==> config.mk <==
export PLATFORM = asap7
export DESIGN_NAME = alu_seq
export DESIGN_NICKNAME = d
export VERILOG_FILES = /design/src/rtl/alu_pkg.sv /design/src/rtl/alu_seq_core.sv /design/src/rtl/alu_seq.sv
export SDC_FILE = /design/constraint.sdc
export NUM_CORES = 1
export LEC_CHECK = 0
export BUFFER_PORTS_ARGS = -buffer_cell BUFx2_ASAP7_75t_R
export CAP_MARGIN = 20
export CORE_MARGIN = 0.75
export CORE_UTILIZATION = 40
export CORNER = TC
export DETAILED_ROUTE_END_ITERATION = 16
export GPL_TIMING_DRIVEN = 0
export PLACE_DENSITY = 0.67
export REMOVE_ABC_BUFFERS = 1
export SLEW_MARGIN = 25
export SYNTH_ARGS = -nofsm -noshare
export SYNTH_HDL_FRONTEND = slang
export SYNTH_SLANG_ARGS = --single-unit
export TNS_END_PERCENT = 50
==> constraint.sdc <==
# times in ps, capacitances in fF
create_clock -name clk -period 1555 [get_ports clk]
set_input_delay 77.75 -clock clk [delete_from_list [all_inputs] [get_ports clk]]
set_output_delay 77.75 -clock clk [all_outputs]
set_load 10 [all_outputs]
==> src/rtl/alu_pkg.sv <==
// -----------------------------------------------------------------------------
// alu_pkg
// Shared definitions for the sequential ALU: the operation encoding, the
// positions of the flag bits inside the flag vector, and small helpers for
// building flag vectors and classifying opcodes.
// -----------------------------------------------------------------------------
package alu_pkg;

    // Operation encoding. Code 4'd15 is left unassigned and executes as CPY.
    typedef enum logic [3:0] {
        OP_ADD = 4'd0,
        OP_ADC = 4'd1,
        OP_SUB = 4'd2,
        OP_SBC = 4'd3,
        OP_CMP = 4'd4,
        OP_AND = 4'd5,
        OP_ORR = 4'd6,
        OP_XOR = 4'd7,
        OP_LSL = 4'd8,
        OP_LSR = 4'd9,
        OP_ASR = 4'd10,
        OP_ROL = 4'd11,
        OP_ROR = 4'd12,
        OP_CPY = 4'd13,
        OP_MUL = 4'd14
    } oper_e;

    // Flag vector layout is {V,N,C,Z}.
    localparam int FLAG_Z = 0;
    localparam int FLAG_C = 1;
    localparam int FLAG_N = 2;
    localparam int FLAG_V = 3;
    localparam int FLAG_W = 4;

    // Assemble a flag vector from its individual bits.
    function automatic logic [FLAG_W-1:0] pack_flags(input logic v,
                                                     input logic n,
                                                     input logic c,
                                                     input logic z);
        return {v, n, c, z};
    endfunction

    // True for the five shift/rotate opcodes.
    function automatic logic is_shift_op(input logic [3:0] op);
        logic res;
        case (op)
            OP_LSL, OP_LSR, OP_ASR, OP_ROL, OP_ROR: res = 1'b1;
            default:                                res = 1'b0;
        endcase
        return res;
    endfunction

endpackage

==> src/rtl/alu_seq_core.sv <==
// -----------------------------------------------------------------------------
// alu_seq_core
// Purely combinational datapath of the sequential ALU.
//   Single-cycle path : i_op, i_a, i_b, i_flags -> o_res, o_flags
//                       (add/sub family, compare, logic ops, copy, and the
//                       zero-count shift/rotate pass-through)
//   Shift step path   : i_step_op, i_step_val   -> o_step_val, o_step_c
//                       (moves the value by exactly one bit position and
//                       reports the bit that crossed the word boundary)
// -----------------------------------------------------------------------------
module alu_seq_core
    import alu_pkg::*;
#(
    parameter int WIDTH = 16
) (
    input  logic [3:0]        i_op,
    input  logic [WIDTH-1:0]  i_a,
    input  logic [WIDTH-1:0]  i_b,
    input  logic [FLAG_W-1:0] i_flags,
    output logic [WIDTH-1:0]  o_res,
    output logic [FLAG_W-1:0] o_flags,
    input  logic [3:0]        i_step_op,
    input  logic [WIDTH-1:0]  i_step_val,
    output logic [WIDTH-1:0]  o_step_val,
    output logic              o_step_c
);

    logic [WIDTH-1:0] w_bop;
    logic             w_cin;
    logic [WIDTH:0]   w_sum;
    logic             w_ovf;
    logic [WIDTH-1:0] w_res;
    logic             w_c;
    logic             w_v;
    logic             w_pass;

    // Operand conditioning: subtraction is a + ~b + carry-in.
    always_comb begin
        w_bop = i_b;
        w_cin = 1'b0;
        case (i_op)
            OP_ADC: begin
                w_bop = i_b;
                w_cin = i_flags[FLAG_C];
            end
            OP_SUB, OP_CMP: begin
                w_bop = ~i_b;
                w_cin = 1'b1;
            end
            OP_SBC: begin
                w_bop = ~i_b;
                w_cin = i_flags[FLAG_C];
            end
            default: begin
                w_bop = i_b;
                w_cin = 1'b0;
            end
        endcase
    end

    assign w_sum = {1'b0, i_a} + {1'b0, w_bop} + {{WIDTH{1'b0}}, w_cin};
    // Signed overflow: operands agree in sign but the result does not.
    assign w_ovf = (i_a[WIDTH-1] == w_bop[WIDTH-1]) && (w_sum[WIDTH-1] != i_a[WIDTH-1]);

    // Result selection; C and V default to the incoming flags.
    always_comb begin
        w_res  = i_a;
        w_c    = i_flags[FLAG_C];
        w_v    = i_flags[FLAG_V];
        w_pass = 1'b0;
        case (i_op)
            OP_ADD, OP_ADC, OP_SUB, OP_SBC, OP_CMP: begin
                w_res = w_sum[WIDTH-1:0];
                w_c   = w_sum[WIDTH];
                w_v   = w_ovf;
            end
            OP_AND: w_res = i_a & i_b;
            OP_ORR: w_res = i_a | i_b;
            OP_XOR: w_res = i_a ^ i_b;
            // Only reaches here with a zero count: value and flags pass through.
            OP_LSL, OP_LSR, OP_ASR, OP_ROL, OP_ROR: w_pass = 1'b1;
            // CPY and unassigned codes copy a.
            default: w_res = i_a;
        endcase
    end

    // Flag generation: N and Z always follow the computed value.
    always_comb begin
        o_res = w_res;
        if (w_pass) begin
            o_flags = i_flags;
        end else begin
            o_flags = pack_flags(w_v, w_res[WIDTH-1], w_c, (w_res == {WIDTH{1'b0}}));
        end
    end

    // One-bit shift/rotate step.
    always_comb begin
        o_step_val = i_step_val;
        o_step_c   = 1'b0;
        case (i_step_op)
            OP_LSL: begin
                o_step_val = {i_step_val[WIDTH-2:0], 1'b0};
                o_step_c   = i_step_val[WIDTH-1];
            end
            OP_LSR: begin
                o_step_val = {1'b0, i_step_val[WIDTH-1:1]};
                o_step_c   = i_step_val[0];
            end
            OP_ASR: begin
                o_step_val = {i_step_val[WIDTH-1], i_step_val[WIDTH-1:1]};
                o_step_c   = i_step_val[0];
            end
            OP_ROL: begin
                o_step_val = {i_step_val[WIDTH-2:0], i_step_val[WIDTH-1]};
                o_step_c   = i_step_val[WIDTH-1];
            end
            OP_ROR: begin
                o_step_val = {i_step_val[0], i_step_val[WIDTH-1:1]};
                o_step_c   = i_step_val[0];
            end
            default: begin
                o_step_val = i_step_val;
                o_step_c   = 1'b0;
            end
        endcase
    end

endmodule

==> src/rtl/alu_seq.sv <==
// -----------------------------------------------------------------------------
// alu_seq
// Sequential ALU. Most operations complete on the accepting edge; shifts and
// rotates with a non-zero count walk one bit per cycle, and MUL runs a
// WIDTH-cycle unsigned shift-add.
//   clk            : clock, rising edge
//   reset          : asynchronous, active-high
//   start          : request an operation (taken only while busy=0)
//   oper           : opcode (alu_pkg::oper_e)
//   a_in, b_in     : operands
//   proc_flags_in  : incoming flags {V,N,C,Z}
//   busy           : multi-cycle operation in progress
//   done           : one-cycle pulse when out/proc_flags_out update
//   out            : registered result
//   proc_flags_out : registered flags {V,N,C,Z}
// -----------------------------------------------------------------------------
module alu_seq
    import alu_pkg::*;
#(
    parameter int WIDTH = 16,
    parameter int CNT_W = $clog2(WIDTH) + 1
) (
    input  logic              clk,
    input  logic              reset,
    input  logic              start,
    input  logic [3:0]        oper,
    input  logic [WIDTH-1:0]  a_in,
    input  logic [WIDTH-1:0]  b_in,
    input  logic [FLAG_W-1:0] proc_flags_in,
    output logic              busy,
    output logic              done,
    output logic [WIDTH-1:0]  out,
    output logic [FLAG_W-1:0] proc_flags_out
);

    localparam logic [1:0] ST_IDLE  = 2'd0;
    localparam logic [1:0] ST_SHIFT = 2'd1;
    localparam logic [1:0] ST_MUL   = 2'd2;

    localparam int               LOG_W  = $clog2(WIDTH);
    localparam logic [WIDTH-1:0] W_DATA = WIDTH'(WIDTH);
    localparam logic [CNT_W-1:0] W_CNT  = CNT_W'(WIDTH);
    localparam logic [CNT_W-1:0] CNT_1  = CNT_W'(1);
    localparam logic [CNT_W-1:0] CNT_0  = CNT_W'(0);

    logic [1:0]        r_state;
    logic [CNT_W-1:0]  r_cnt;
    logic [3:0]        r_op;
    logic              r_v;
    logic [WIDTH-1:0]  r_lo;      // shift value, or multiplier/low product half
    logic [WIDTH-1:0]  r_hi;      // high product half
    logic [WIDTH-1:0]  r_mcand;   // multiplicand
    logic              r_busy;
    logic              r_done;
    logic [WIDTH-1:0]  r_out;
    logic [FLAG_W-1:0] r_flags;

    logic [CNT_W-1:0]  w_shift_n;
    logic [WIDTH-1:0]  w_core_res;
    logic [FLAG_W-1:0] w_core_flags;
    logic [WIDTH-1:0]  w_step_val;
    logic              w_step_c;
    logic [WIDTH:0]    w_mul_sum;
    logic [WIDTH-1:0]  w_mul_hi;
    logic [WIDTH-1:0]  w_mul_lo;
    logic              w_last;

    alu_seq_core #(.WIDTH(WIDTH)) u_core (
        .i_op       (oper),
        .i_a        (a_in),
        .i_b        (b_in),
        .i_flags    (proc_flags_in),
        .o_res      (w_core_res),
        .o_flags    (w_core_flags),
        .i_step_op  (r_op),
        .i_step_val (r_lo),
        .o_step_val (w_step_val),
        .o_step_c   (w_step_c)
    );

    // Shift count: linear shifts saturate at WIDTH, rotates wrap modulo WIDTH.
    always_comb begin
        w_shift_n = CNT_0;
        case (oper)
            OP_LSL, OP_LSR, OP_ASR: begin
                if (b_in >= W_DATA) begin
                    w_shift_n = W_CNT;
                end else begin
                    w_shift_n = CNT_W'(b_in);
                end
            end
            OP_ROL, OP_ROR: w_shift_n = CNT_W'(b_in[LOG_W-1:0]);
            default:        w_shift_n = CNT_0;
        endcase
    end

    // Shift-add step: conditionally add the multiplicand to the high half,
    // then shift the whole {carry, hi, lo} product right by one.
    assign w_mul_sum = {1'b0, r_hi} + (r_lo[0] ? {1'b0, r_mcand} : {(WIDTH+1){1'b0}});
    assign w_mul_hi  = w_mul_sum[WIDTH:1];
    assign w_mul_lo  = {w_mul_sum[0], r_lo[WIDTH-1:1]};
    assign w_last    = (r_cnt == CNT_1);

    // Control FSM, step counter and result registers.
    always_ff @(posedge clk or posedge reset) begin
        if (reset) begin
            r_state <= ST_IDLE;
            r_cnt   <= CNT_0;
            r_op    <= 4'd0;
            r_v     <= 1'b0;
            r_lo    <= {WIDTH{1'b0}};
            r_hi    <= {WIDTH{1'b0}};
            r_mcand <= {WIDTH{1'b0}};
            r_busy  <= 1'b0;
            r_done  <= 1'b0;
            r_out   <= {WIDTH{1'b0}};
            r_flags <= {FLAG_W{1'b0}};
        end else begin
            r_done <= 1'b0;
            case (r_state)
                ST_IDLE: begin
                    if (start) begin
                        r_op <= oper;
                        r_v  <= proc_flags_in[FLAG_V];
                        if (oper == OP_MUL) begin
                            r_state <= ST_MUL;
                            r_busy  <= 1'b1;
                            r_cnt   <= W_CNT;
                            r_hi    <= {WIDTH{1'b0}};
                            r_lo    <= b_in;
                            r_mcand <= a_in;
                        end else if (is_shift_op(oper) && (w_shift_n != CNT_0)) begin
                            r_state <= ST_SHIFT;
                            r_busy  <= 1'b1;
                            r_cnt   <= w_shift_n;
                            r_lo    <= a_in;
                        end else begin
                            r_done  <= 1'b1;
                            r_flags <= w_core_flags;
                            // CMP only updates flags; the difference is discarded.
                            if (oper != OP_CMP) begin
                                r_out <= w_core_res;
                            end
                        end
                    end
                end
                ST_SHIFT: begin
                    r_lo  <= w_step_val;
                    r_cnt <= r_cnt - CNT_1;
                    if (w_last) begin
                        r_state <= ST_IDLE;
                        r_busy  <= 1'b0;
                        r_done  <= 1'b1;
                        r_out   <= w_step_val;
                        r_flags <= pack_flags(r_v, w_step_val[WIDTH-1], w_step_c,
                                              (w_step_val == {WIDTH{1'b0}}));
                    end
                end
                ST_MUL: begin
                    r_hi  <= w_mul_hi;
                    r_lo  <= w_mul_lo;
                    r_cnt <= r_cnt - CNT_1;
                    if (w_last) begin
                        r_state <= ST_IDLE;
                        r_busy  <= 1'b0;
                        r_done  <= 1'b1;
                        r_out   <= w_mul_lo;
                        r_flags <= pack_flags(r_v, w_mul_lo[WIDTH-1], (|w_mul_hi),
                                              (w_mul_lo == {WIDTH{1'b0}}));
                    end
                end
                default: begin
                    r_state <= ST_IDLE;
                    r_busy  <= 1'b0;
                end
            endcase
        end
    end

    assign busy           = r_busy;
    assign done           = r_done;
    assign out            = r_out;
    assign proc_flags_out = r_flags;

endmodule

After elaboration in Yosys (flattened, before gate mapping)
Index checks and enable logic that the tools add are counted.
{"block": "totals", "ff_bits": 82, "latch_bits": 0, "mem_bits_rw": 0, "romBits": 0, "input_bits": 43, "mem_count": 0}
{"block": "classes", "addsub": 4, "mul": 0, "div_mod_pow": 0, "n_lt_le_gt_ge": 1, "n_eq_ne": 33, "shifts": 0, "n_mux": 54, "n_bitwise": 4, "n_reduce_logical": 30}
{"cell": "16-bit 2-to-1 mux", "count": 13}
{"cell": "16-bit case mux with 3 select lines", "count": 2}
{"cell": "16-bit case mux with 5 select lines", "count": 1}
{"cell": "16-bit case mux with 4 select lines", "count": 1}
{"cell": "16-bit zero test", "count": 3}
{"cell": "4-bit equality test, second input constant", "count": 11}
{"cell": "16-bit by 16-bit adder with 17-bit output", "count": 2}
{"cell": "16-bit case mux with 2 select lines", "count": 1}
{"cell": "4-bit 2-to-1 mux", "count": 6}
{"cell": "5-bit 2-to-1 mux", "count": 4}
{"cell": "5-bit case mux with 2 select lines", "count": 2}
{"cell": "17-bit by 1-bit adder with 17-bit output", "count": 1}
{"cell": "16-bit AND", "count": 1}
{"cell": "4-bit by 3-bit equality test with 1-bit output, second input constant", "count": 4}
{"cell": "16-bit by 5-bit greater-or-equal comparator with 1-bit output, second input constant", "count": 1}
{"cell": "16-bit inverter", "count": 1}
{"cell": "16-bit bitwise OR", "count": 1}
{"cell": "16-bit OR reduction", "count": 1}
{"cell": "16-bit bitwise XOR", "count": 1}
{"cell": "3-bit AND reduction", "count": 5}
{"cell": "1-bit 2-to-1 mux", "count": 14}
{"cell": "2-bit != test, second input constant", "count": 7}
{"cell": "4-bit case mux with 3 select lines", "count": 1}
{"cell": "2-bit OR reduction", "count": 5}
{"cell": "other kinds (25)", "count": 37}

Longest topological paths before layout
Gate-level depths: netlist (run 1).
{"block": "logic_depth", "depth_word": 13, "mapped_depth": 29}

Cells and area by module
From an unflattened synthesis (run 1), not the netlist that was laid out.
{"block": "hier_totals", "cells_unflattened": 1138, "area_unflattened_um2": 137.694}
{"mod": "alu_seq", "n_inst": 1, "cells_each": 655, "area_per_inst_um2": 86.766, "seq_area_each_um2": 31.085}
{"mod": "alu_seq_core", "n_inst": 1, "cells_each": 483, "area_per_inst_um2": 50.928, "seq_area_each_um2": 0.000}

Worst setup path before layout (run 1)
OpenSTA, ideal clock, no wires.
{"block": "synth_path", "path_type": "flip-flop to flip-flop", "startpoint": "register r_lo[0]", "endpoint": "register r_flags[1], in the netlist proc_flags_out[1]", "setup_time_ps": 9.7, "arrival_ps": 858.7, "t_required_ps": 1545.3, "setup_slack_ps": 686.5, "stages_incl_launch_ff": 29, "path_buffers": 3, "synth_period_minus_slack_ps": 868.5, "cell_sequence": "DFFASRHQNx1 BUFx2 BUFx2 BUFx2 OR2x2 MAJx2 OR2x2 AO21x1 AO21x1 OA21x2 FAx1 AND4x1 AOI211x1 OA221x2 AO31x2 OR2x2 AO221x1 AND2x2 INVx1 FAx1 AND4x1 AND4x1 AND4x1 AND3x1 NAND2x1 OR3x1 AO22x1 AOI211x1 AOI22x1"}
{"block": "synth_via", "elab_chain_cells": 5, "word_cells_on_any_way": 7, "classes_between": "add/sub: 1; mux: 5; reduce/logical: 1"}
{"element": "start: declaration", "line_no": "alu_seq.sv:50", "text": "logic [WIDTH-1:0] r_lo;"}
{"element": "start signal: assignment", "line_no": "alu_seq.sv:111", "text": "r_lo <= {WIDTH{1'b0}};"}
{"element": "start signal: assignment", "line_no": "alu_seq.sv:130", "text": "r_lo <= b_in;"}
{"element": "start signal: assignment", "line_no": "alu_seq.sv:136", "text": "r_lo <= a_in;"}
{"element": "16-bit 2-to-1 mux", "line_no": "alu_seq.sv:99", "text": "assign w_mul_sum = {1'b0, r_hi} + (r_lo[0] ? {1'b0, r_mcand} : {(WIDTH+1){1'b0}});"}
{"element": "16-bit by 16-bit adder with 17-bit output", "line_no": "alu_seq.sv:99"}
{"element": "16-bit OR reduction", "line_no": "alu_seq.sv:168", "text": "r_flags <= pack_flags(r_v, w_mul_lo[WIDTH-1], (|w_mul_hi),"}
{"element": "4-bit 2-to-1 mux", "line_no": "alu_seq.sv:163", "text": "if (w_last) begin"}
{"element": "4-bit case mux with 3 select lines *", "line_no": "alu_seq.sv:120", "text": "case (r_state)"}
{"element": "end signal: assignment", "line_no": "alu_seq.sv:117", "text": "r_flags <= {FLAG_W{1'b0}};"}
{"element": "end signal: assignment", "line_no": "alu_seq.sv:139", "text": "r_flags <= w_core_flags;"}
{"element": "end signal: assignment", "line_no": "alu_seq.sv:168"}
{"element": "end: declaration", "line_no": "alu_seq.sv:56", "text": "logic [FLAG_W-1:0] r_flags;"}
Every way passes the cells marked *; elsewhere a longest branch is shown, timed or not. The select of a mux whose other input is x is not followed.
A chain may end at the register's enable or synchronous reset.

Worst setup path after layout (run 1)
Same ends and word-level chain as after synthesis.

==> run summary, run 1 <==
Entering global routing, the biggest net connects 41 pins. The logs give 0 for the count of endpoints failing hold in the final timing report and 0 for the count of hold buffers inserted by post-cts repair. The detailed router put a total of 1310 um of wire on M2. The number of slew-limit violations in the final report is 0, and the endpoint required time on the critical path is 1615 ps. The y dimension of the die came out at 20.1 um. The run gives 0.406 as the effective utilization at floorplan. The path class of the lowest-slack min-delay path is input pin to async pin. Detailed-route DRC error count: 0. For this block, the via count after detailed routing is 11400. Input and output buffers added on the ports amount to 64. The synthesized area per cell came out at 0.125 um2.

The most used flip-flop cell after synthesis is DFFASRHQNx1. The tools report the maximum clock frequency as 1060 MHz. The floorplan step defined a die boundary enclosing 404 um2. In the detailed route, the total length drawn on M3 is 1690 um. Cell internal power was estimated by the tool at 226 uW. Sequential power share: 0.286. The highest net fanout along the worst path was 12; the share of the synthesized area in the top cell type was 0.224.

Measured in cells, the most critical reg-to-reg path has a length of 26. The run gives 0.623 as the fraction of power consumed by combinational cells. The startpoint identified for the worst register-to-register timing path is r_lo[0].

The post-layout net count was 1229; the width of the die was 20.1 um. In this run, CTS created clock tree buffers numbering 9. The total overflow left after global routing is 0. After synthesis the netlist holds a flip-flop and latch count of 82. The combined global-route utilization of all metal layers was 0.100; the total negative slack was 0 ps. After synthesis, the cell types taking the most area are DFFASRHQNx1 22%, OA21x2 5.8%, NAND2x1 5.6%, AO21x1 5.2%, XNOR2x2 5.1%. The clock group share of total power was 0.091; the final critical delay including setup and external delays was 947 ps. The switching power summed over all nets came out at 197 uW. The first global-routing pass estimated 5270 um of wire. 0 antenna diodes ended up in the layout. The worst-case clock buffer depth was 2; the sequential-to-total area share from yosys stat was 0.224. The weighted congestion reported at the end of routability-driven placement was 0.596. The unique cell type count in the Yosys netlist was 53. The clock arrives with 5.07 ps of skew.

The pre-antenna-repair detailed-routing pass consisted of 5 iterations. TritonCTS built the clock tree. The clock-pin slew of the registers on the worst-case setup and hold paths was 29 ps. The logs give 3 for the depth of the CTS H-tree and 1007 ps for the data arrival time at the worst-slack endpoint. The number of failing setup endpoints in the final timing report was 0. The share of synthesized registers carrying an async set or reset works out to 1.00. IR analysis of the VDD net gives a maximum drop of 0.000835 V. Compared with the post-synthesis result, the final layout area differs by 6.42%.

Number of global-route vias before repair: 9728. Power spread over the standard cell area amounts to 2870 nW/um2. The analysis attributes to cell leakage a power of 105 nW. Post-CTS timing repair inserted 0 buffers for setup.

Share of total power consumed by net switching: 0.465. The number of warning messages in the yosys log came out at 1. The share of cells above drive strength 1 works out to 0.369. The netlist area before placement came out at 139 um2. The terminus of the critical flop-to-flop path was proc_flags_out[1]. The floorplan step defined a core boundary enclosing 341 um2. By instance count, the leading cell after synthesis is NAND2x1.

The logs give 2570 um for the half-perimeter wire length of the detailed placement result and 0 for the post-cts resize count. Setup repair after global routing left no endpoint under its margin. The transition time of the tightest slew-check pin is 211 ps, and the number of placed instances, taps included is 1301. The later pin in the worst-skew pair is clocked with a latency of 69 ps. Using the TritonRoute via totals, the vias-per-cell ratio works out to 8.60. The worst register-to-register path has a setup slack of 608 ps.

Counting instances in the post-synthesis netlist gives the leading cell types as 89 x NAND2x1, 82 x AO21x1, 82 x DFFASRHQNx1. The tool flagged a number of max-cap violations equal to 0. The clock sink count came out at 82. Total wire length after detailed routing: 3440 um.

The startpoint type of the worst setup path is a register. In this run the remaining antenna-violating nets after routing total 0. The gate count after technology mapping came out at 1104. The run finished with clean final reports.

The DRC violation total after the first TritonRoute iteration is 394, and the final non-filler cell total is 1321. Dividing the detail-routed wire length by the instance count gives 2.60 um. Pin placement for this block handled 65 I/O pins. The synthesized design spends more area on one cell type than any other, namely DFFASRHQNx1.

Category of the worst setup path capture point: a register. The routed length on M4 is 356 um. The run gives 0.342 as the relative slew slack. The floorplan has 68 rows. CTS placed an instance of BUFx4 at the clock tree root.

The category of the critical setup timing path was register to register. The final clock period utilization by the worst path works out to 0.609.
[sequential cells by signal, summed over array words and instances, names as in the netlist]
signal          flops
busy                1
done                1
out                16
proc_flags_out      4
r_cnt               5
r_hi               16
r_lo               16
r_mcand            16
r_op                4
r_state             2
r_v                 1
[routing by layer]
metal,track usage,share of wire,up-vias
M1,-,-,4143
M5,0.0201,0.022,0
M2,0.248,0.38,6353
M4,0.0179,0.10,81
M6,0,0,0
M7,0,0,-
M3,0.201,0.49,783
[kinds of logic (layout without fill, tap and decap cells)]
family,count (synthesis),after routing,synth area share
AO/OA/AOI/OAI,416,416,0.368
AND/OR/NAND/NOR,363,363,0.245
buffers and inverters,170,170,0.0780
flip-flops,82,82,0.224
XOR/XNOR,63,63,0.0729
adder cells (fa/ha/maj),9,9,0.0117
other,1,82,0.000316
[metrics by stage]
| step | area, um2 | setup slack, ps | util | power, mW | hold WS (ps) |
|---|---|---|---|---|---|
| after detailed placement | 145 | 604 | 0.426 | 0.383 | 57.8 |
| after floorplan | 135 | 648 | - | 0.340 | 55.2 |
| final | 147 | 608 | 0.432 | 0.423 | 20.3 |
| after global routing | 147 | 586 | 0.432 | 0.436 | 19.1 |
| after global placement | 143 | 528 | 0.420 | 0.379 | 58.0 |
| after CTS | 147 | 615 | 0.431 | 0.421 | 24.0 |
[cell usage in the layout (no fill, tap or decap), types with 4 or more instances in the layout]
cell         netlist  final
OA22x2            18     18
NOR3x1             6      6
AO21x1            82     82
AOI211x1           7      7
INVx3              1      4
BUFx6f             4     13
AND2x2            31     31
OAI21x1           19     19
AND5x1            10     10
AND3x1            49     49
XOR2x2            19     19
OA21x2            79     79
BUFx2             79     64
OA222x2           14     14
FAx1               6      6
OR4x1             26     26
OR2x2             38     38
AOI22x1           12     12
OR5x1              8      8
XNOR2x2           44     44
OAI22x1           17     17
AO32x1             9      9
OA31x2             8      8
INVx1             71     70
BUFx4              0      9
AO22x1            12     12
DFFASRHQNx1       82     82
OA211x2           58     58
AO31x2             7      7
AOI21x1           47     47
AND4x1            32     32
AO211x2            4      4
NAND2x1           89     89
NOR2x1            27     27
AO221x1           12     12
OR3x1             40     40
TIEHIx1            1     82
[worst max path at each step]
stage / startpoint / end / slack [ps]
floorplan: r_lo[0] / proc_flags_out[1] / 648
global placement: r_lo[0] / proc_flags_out[1] / 528
global route: r_lo[0] / proc_flags_out[1] / 586
detailed placement: oper[2] / proc_flags_out[0] / 604
CTS: r_lo[0] / proc_flags_out[1] / 615
finish: r_lo[0] / proc_flags_out[1] / 608
[worst max-delay path, stage by stage (launching register included)]
cell and delay (ps):
DFFASRHQNx1 99, BUFx6f 40, OR2x2 30, MAJx2 35, OR2x2 27, AO21x1 21, AO21x1 20, OA21x2 19
FAx1 55, AND4x1 48, AOI211x1 25, OA221x2 54, AO31x2 30, OR2x2 25, AO221x1 32, AND2x2 25
INVx1 13, FAx1 88, AND4x1 45, AND4x1 32, AND4x1 32, AND3x1 27, NAND2x1 10, OR3x1 31
AO22x1 28, AOI211x1 18, AOI22x1 18
[area by class of cell]
| cell class | instances | area, um2 |
|---|---|---|
| Clock buffer | 9 | 0.919 |
| Clock inverter | 7 | 0.656 |
| Fill cell | 1779 | 194 |
| Inverter | 75 | 3.41 |
| Multi-Input combinational cell | 851 | 96.6 |
| Sequential cell | 82 | 31.1 |
| Tap cell | 136 | 3.97 |
| Tie cell | 82 | 3.59 |
| Timing Repair Buffer | 79 | 7.20 |
[power groups by stage]
stage | Clock [mW] | Combinational (mW) | Sequential, mW
after floorplan | 0 | 0.220 | 0.120
after global placement | 0 | 0.254 | 0.126
after detailed placement | 0 | 0.261 | 0.123
after CTS | 0.0388 | 0.261 | 0.121
after global routing | 0.0409 | 0.272 | 0.123
final | 0.0385 | 0.263 | 0.121
No activity file was read; power rests on OpenSTA's default activity.
==> run 2: changes to the inputs <==
ABC_AREA = 1   (was unset)
PLACE_DENSITY = 0.69   (was 0.67)
clock period = 763 ps   (was 1555 ps; I/O delays follow)
==> run 2 against run 1 <==
Synthesized area shrank 11%. Wire length shrank 17%. Cell area shrank 7.8%. Worst setup slack lost 570 ps. Sequential cell count is the same. Critical path depth shrank 2. First-iteration DRC count shrank 43%. Global-route usage shrank 0.31 points. Cell count grew 3.5%. Non-clock buffer count grew 12. Clock-buffer cell count grew 2. Largest power group unchanged.
==> run summary, run 2 <==
The flow ran to the end, and the final reports show no timing, DRC or antenna violations. At the end of routability-driven placement, the weighted congestion stood at 0.573. The startpoint identified for the worst register-to-register timing path is r_lo[0].

The synthesized-area fraction occupied by adder cells works out to 0.0120. Detailed routing placed a total of 1430 um of wire on M3. The tools report the number of primary I/O pins as 65. The share of synthesized cell area in and, or, nand and nor gates is 0.272, and the compound-cell area share of the yosys netlist is 0.317.

TritonCTS built the clock tree. Data on the critical path is required at its endpoint by 823 ps. The worst-case clock buffer depth is 2, and the area added between synthesis and finish is 9.82%. Summed over all failing endpoints, the final setup total negative slack is 0 ps.

After detailed routing, the number of remaining DRC violations is 0. The data arrival time at the worst-slack endpoint came out at 789 ps. The routed layout has 9910 vias.

Ranked by instance count, the synthesized netlist is headed by 203 x INVx1, 161 x AO21x1, 131 x NOR2x1. The unique cell type count in the Yosys netlist is 43. The library cell with the highest instance count after synthesis is INVx1.

The worst register-to-register path has a depth of 24. The number of slew-limit violations in the final report was 0; the maximum clock frequency was 1370 MHz. The register-to-register setup slack came out at 34 ps.

The critical path is of the register to register type. The die is 19.1 um tall. The half-perimeter wire length of the detailed placement result is 2280 um, and the netlist area before placement is 124 um2. Category of the worst setup path capture point: a register. The worst setup path is launched from a register. The first detailed-routing pass took 5 iterations.

Clock insertion delay at the later pin of the skew report: 67 ps. The root buffer cell chosen for the clock tree is BUFx4. On the critical path, the stage with the largest delay is an instance of DFFASRHQNx1. The cell seen most often among critical-path stages was OA21x2.

By area, the combinational part of the netlist is dominated by compound AO/OA/AOI/OAI gates. For the pin with the worst max-slew slack, the measured transition is 180 ps. The logs give 136 um2 for the final standard cell area without fillers and 9 for the number of buffers inserted during clock tree synthesis. The logs give 0 for the total inserted antenna cells and 223 for the DRC violation total after the first TritonRoute iteration. The width of the die was 19.1 um; the number of buffers added on ports was 64.

Share of the synthesized area in the top cell type: 0.251. The multi-input combinational cells in the finished layout cover a total of 79.2 um2. The maximum VDD drop was 0.00209 V; the maximum cell stage delay along the critical path was 73 ps. Summed over all layers, the global routing overflow is 0. Sorting the synthesized cells by area gives the leading types as DFFASRHQNx1 25%, AO21x1 11%, NOR2x1 9.3%, INVx1 7.2%, AOI21x1 5.6%. Walking the worst path, the cells encountered are INVx3 -> AND3x1 -> AO21x1 -> MAJx2 -> INVx1 -> OA21x2 -> OA21x2 -> FAx1 -> MAJx2 -> AO21x1 -> AOI221x1 -> NOR2x1 -> OA21x2 -> NAND3x1 -> NAND2x1 -> FAx1 -> INVx1 -> OR3x1 -> OR5x1 -> NOR2x1 -> AND4x1 -> NAND3x1 -> AOI21x1 -> AOI21x1. The pre-CTS worst setup slack is -62.6 ps, and the total wire length after detailed routing is 2850 um.

After detailed placement, the design holds a cell count of 1336. The routed design could run at a clock period as short as 729 ps. The effective utilization at floorplan is 0.408. The clock tree synthesis step divided the H-tree into 3 levels.

Post-synthesis cell type with the largest combined area: DFFASRHQNx1. The final clock period utilization by the worst path is 0.955, and the number of warning messages in the yosys log is 1. Setup repair after global routing left no endpoint under its margin.

The clock-pin slew of the registers on the worst-case setup and hold paths is 26 ps. The relative slew slack is 0.439, and the final non-filler cell total is 1367. Entering global routing, the biggest net connects 34 pins. The first global-routing pass estimated 4490 um of wire. The combined global-route utilization of all metal layers was 0.0971. The clock sink count came out at 82.

The analysis attributes to cell leakage a power of 92.2 nW. Dividing total power by cell area gives a power density of 7490 nW/um2. The highest net fanout along the worst path works out to 25. For the M2 wire length, the log shows 1090 um. Fill cells in the final layout number 1659. The run gives 8648 as the number of global-route vias before repair. The count of endpoints failing hold in the final timing report was 0. The average instance in the mapped netlist occupies 0.112 um2.

The min-delay analysis places its worst path in the category input pin to async pin. Clock skew on the completed layout was measured at 4.85 ps. Detailed routing placed a total of 278 um of wire on M4. The tools report the total design power as 1.02 mW. The share of cells above drive strength 1 is 0.205. For the number of failing setup endpoints in the final timing report, the log shows 0. Dividing the detail-routed wire length by the instance count gives 2.09 um. At the end of the flow, the number of nets in the layout was 1285. The final worst setup slack came out at 34.3 ps. Once placement finished, the instance area stood at 133 um2. In this run the remaining antenna-violating nets after routing total 0.

The run gives 364 um2 as the die area. The tools report the gate count after technology mapping as 1105. Sequential-to-total area share from yosys stat: 0.251.

The terminus of the critical flop-to-flop path is proc_flags_out[1]. The sequential cells in the finished layout cover a total of 31.1 um2. Using the TritonRoute via totals, the vias-per-cell ratio works out to 7.25. The placeable core region came out at 303 um2. Total number of placement rows: 64. The post-synthesis sequential element count works out to 82. In the layout the commonest cells are 201 x INVx1, 161 x AO21x1, 131 x NOR2x1. The library cell used most frequently in the layout, excluding fill and tap cells, is INVx1. The main flop type after synthesis was DFFASRHQNx1. The tool flagged a number of max-cap violations equal to 0.

The XOR/XNOR share of the synthesized area was 0.0390; the share of synthesized registers carrying an async set or reset was 1.00.
==> run 2: what timing repair did <==
| action | in CTS | in global routing |
|---|---|---|
| setup endpoints to repair | 1 | 0 |
| hold buffers | 12 | 4 |
| gates resized for setup | 2 | 0 |
| setup buffers | 1 | 0 |
| hold endpoints to repair | 36 | 4 |
==> run 2: routing by layer <==
layer,vias to the layer above,part of all wire,GRT usage
M5,0,0.018,0.0172
M2,5430,0.38,0.235
M3,612,0.50,0.199
M7,-,0,0
M6,0,0,0
M1,3798,-,-
M4,70,0.097,0.0193
==> run 2: area by class of cell <==
type                       count  share of cell area
multi-input combinational    762               0.583
sequential                    82               0.229
inverter                     208              0.0681
timing repair buffer          91              0.0569
tap                          128              0.0275
tie                           82              0.0264
clock buffer                  11             0.00783
clock inverter                 3             0.00161
==> run 2: power breakdown <==
group / internal (mW) / switching, mW / total [mW] / leakage (nW)
combinational: 0.286 / 0.407 / 0.693 / 77.1
clock: 0.0254 / 0.0438 / 0.0692 / 1.44
sequential: 0.208 / 0.0470 / 0.255 / 13.6
==> run 2: how the worst max path moves through the flow <==
| stage | startpoint | endpoint | slack, ps | cells past startpoint |
|---|---|---|---|---|
| after floorplan | r_lo[0] | proc_flags_out[1] | 38 | 24 |
| final | r_lo[0] | proc_flags_out[1] | 34 | 24 |
| after global placement | r_lo[0] | proc_flags_out[1] | -55 | 24 |
| after CTS | r_lo[0] | proc_flags_out[1] | 35 | 24 |
| after global routing | r_lo[0] | proc_flags_out[1] | 7 | 24 |
| after detailed placement | r_lo[0] | proc_flags_out[1] | -63 | 24 |
==> run 2: critical path: cells and delay by family, from the launching register on <==
kind,cells,cell delay (ps)
AO/OA/AOI/OAI,8,182
adder cells (fa/ha/maj),4,140
buffers and inverters,3,74
flip-flops,1,73
AND/OR/NAND/NOR,9,245
==> run 2: stage by stage <==
step,utilization,hold WS (ps)
4_1_cts,0.447,0.212
5_1_grt,0.448,1.03
3_5_place_dp,0.440,58.6
2_1_floorplan,-,46.1
6_report,0.448,0.102
3_3_place_gp,0.434,57.4
==> run 2: kinds of logic (layout without fill, tap and decap cells) <==
group,Yosys count,after routing
other cells,1,82
fa+ha+maj,8,8
buf+inv,260,313
xor+xnor,30,30
simple gates,349,349
flops,82,82
compound gates,375,375
==> run 3: changes to the inputs <==
ABC_AREA = unset   (was 1)
==> run 3 against run 2 <==
The flow now finishes with violations (negative setup slack). Clock-buffer cell count is 2 lower. Highest routed layer unchanged. Sequential share of layout area fell by 2.1 points. Worst setup slack worse by 120 ps. First-iteration DRC count up 54%. Die area is 11% higher. Critical path depth is 5 higher. Register-to-register slack worse by 120 ps. Non-clock buffer count rose by 13. Sequential power is 4% lower. Via count up 16%. Critical path type unchanged.
==> run summary, run 3 (synthesized netlist as in run 1, its figures left out) <==
The share of total power consumed by net switching came out at 0.457. Counting instances, the worst hold path has a depth of 2. Terminus of the critical flop-to-flop path: proc_flags_out[1]. Fill cells in the final layout number 1740. Count of endpoints failing hold in the final timing report: 0.

For the switching power summed over all nets, the log shows 408 uW. The final non-filler cell total is 1346. The tools report the number of slew-limit violations in the final report as 0. The highest net fanout along the worst path came out at 5. The largest individual stage delay along the critical path comes from the cell DFFASRHQNx1. The tools report the final clock skew as 5.11 ps.

The tools report the DRC violation total after the first TritonRoute iteration as 344. The first global-routing pass estimated 5340 um of wire. The combined global-route utilization of all metal layers was 0.101; the total inserted antenna cells was 0. The logs give 0.00191 V for the maximum VDD drop and -83.9 ps for the total negative slack. Setup repair after global routing could not meet its margin everywhere. In this run the vertical extent of the chip is 20.1 um. Detailed-route DRC error count: 0. The sequential power share was 0.273; the area added between synthesis and finish was 8.04%.

The root buffer cell chosen for the clock tree is BUFx4. The wire length per cell works out to 2.57 um. The width of the die was 20.1 um. The tools report the depth of the CTS H-tree as 3. The clock drives 82 sinks.

The startpoint of the tightest hold check path is a_in[12]. The tightest min-delay check is of the input pin to register type. The HPWL after detailed placement is 2570 um. The final critical delay including setup and external delays was 847 ps; the number of primary I/O pins was 65. The final route contains 11500 vias.

For this run the aggregate overflow at the end of global routing stands at 0. Entering global routing, the biggest net connects 41 pins. The number of buffers added on ports came out at 64.

For the fraction of power consumed by combinational cells, the log shows 0.639. The final clock period utilization by the worst path came out at 1.11. At the end of the flow, the number of nets in the layout was 1254. The tools report the worst min-delay path endpoint as r_mcand[12]. The pre-antenna-repair detailed-routing pass consisted of 4 iterations.

The checks that failed: negative setup slack. For the worst setup path, the data arrival time is 908 ps. The logs give 10000 for the number of global-route vias before repair and 1 for the number of failing setup endpoints in the final timing report.

The tools report the launch instance of the worst register-to-register path as r_hi[0]. The share of cells above drive strength 1 is 0.384. The flow ran to the end, but the final reports show violations.

The relative slew slack was 0.335. For the die area, the log shows 404 um2. The maximum clock frequency is 1180 MHz, and the clock-pin slew of the registers on the worst-case setup and hold paths is 29 ps.

For the effective utilization at floorplan, the log shows 0.406. For the weighted congestion reported at the end of routability-driven placement, the log shows 0.595. Counting along the longest clock path gives a buffer depth of 2. At the pin with the least slew margin, the transition time is 213 ps. The ratio of total power to cell area came out at 5970 nW/um2. For the worst setup path, the data required time is 825 ps.

Buffers inserted during clock tree synthesis total 9. Leakage power of the design: 108 nW. The startpoint type of the worst setup path is a register. The tool flagged a number of max-cap violations equal to 0. The detail route stage leaves a number of antenna-violating nets equal to 0. In this run the standard cell core region covers 341 um2.

The final worst setup slack is -83.9 ps. The clock reaches the later pin of the worst-skew pair after 69 ps. The run gives 3460 um as the total wire length after detailed routing. Clock group share of total power: 0.088. Leaving out fill and tap cells, the most frequent cell in the layout is NAND2x1.

The worst setup path is captured at a register. The number of placed instances, taps included, is 1304. For flop-to-flop paths, the worst setup slack is -84 ps. TritonCTS built the clock tree. The total number of placement rows is 68, and the internal cell power is 485 uW. The largest single stage delay on the critical path is 66 ps.

By startpoint and endpoint, the worst setup path is classified as register to register. In the layout the commonest cells are 89 x NAND2x1, 82 x DFFASRHQNx1, 82 x TIEHIx1. The depth of the worst register-to-register path was 29; the via density per instance was 8.53. Total design power: 894 uW.
==> run 3: changes by cell type in the layout (fill, tap and decap cells not counted), sizes merged, moves of 31 or more <==
cell   delta
OR2      +31
OA211    +52
INV     -129
AND4     +31
NOR2    -111
OA21     +40
AO21     -79
XNOR2    +42
==> run 3: worst max-delay path, delay by kind of cell (launching register included) <==
family                   cells  cell delay (ps)
buffers and inverters        3               65
flip-flops                   1               66
AND/OR/NAND/NOR             12              328
adder cells (fa/ha/maj)      4              117
AO/OA/AOI/OAI               10              257
==> run 3: power by group through the flow <==
stage / Clock (mW) / Sequential, mW / Combinational (mW)
after floorplan: 0 / 0.245 / 0.448
after global placement: 0 / 0.256 / 0.517
after detailed placement: 0 / 0.249 / 0.534
after CTS: 0.0789 / 0.243 / 0.561
after global routing: 0.0832 / 0.248 / 0.592
final: 0.0784 / 0.244 / 0.571
==> run 3: through the flow <==
step                hold slack (ps)  instance area (um2)  worst slack (ps)  utilization
detailed placement             58.3                  146              -183        0.427
global route                  0.307                  150              -103        0.439
CTS                            1.81                  149             -77.7        0.437
floorplan                      48.8                  135              -144            -
global placement               58.0                  143              -262        0.420
finish                         3.80                  150             -83.9        0.439
==> run 3: repair_timing <==
action,4_1_cts,5_1_grt
setup endpoints to repair,5,1
pin swaps,19,5
hold endpoints to repair,25,0
resized for setup,4,0
gates cloned,0,0
hold buffers,5,0
setup buffers,16,3
==> run 3: area by class of cell <==
type                    instances  area [um2]  area share
clock buffers                   9       0.919     0.00614
clock inverters                 7       0.656     0.00438
inverters                      75        3.43      0.0229
multi-input cells             851        96.7       0.646
flip-flops and latches         82        31.1       0.208
well taps                     136        3.97      0.0265
tie cells                      82        3.59      0.0240
repair buffers                104        9.37      0.0626
==> run 3: metal layers <==
layer	vias to the layer above	global-route usage	wire length, um
M7	-	0	0
M6	0	0	0
M5	0	0.0216	76
M4	72	0.0184	357
M3	764	0.204	1720
M2	6458	0.248	1310
M1	4193	-	-
==> run 3: worst max-delay path by stage <==
stage / start / endpoint
detailed placement: r_lo[0] / proc_flags_out[1]
global placement: r_lo[0] / proc_flags_out[1]
CTS: r_hi[0] / proc_flags_out[1]
global route: r_hi[0] / proc_flags_out[1]
finish: r_hi[0] / proc_flags_out[1]
floorplan: r_lo[0] / proc_flags_out[1]
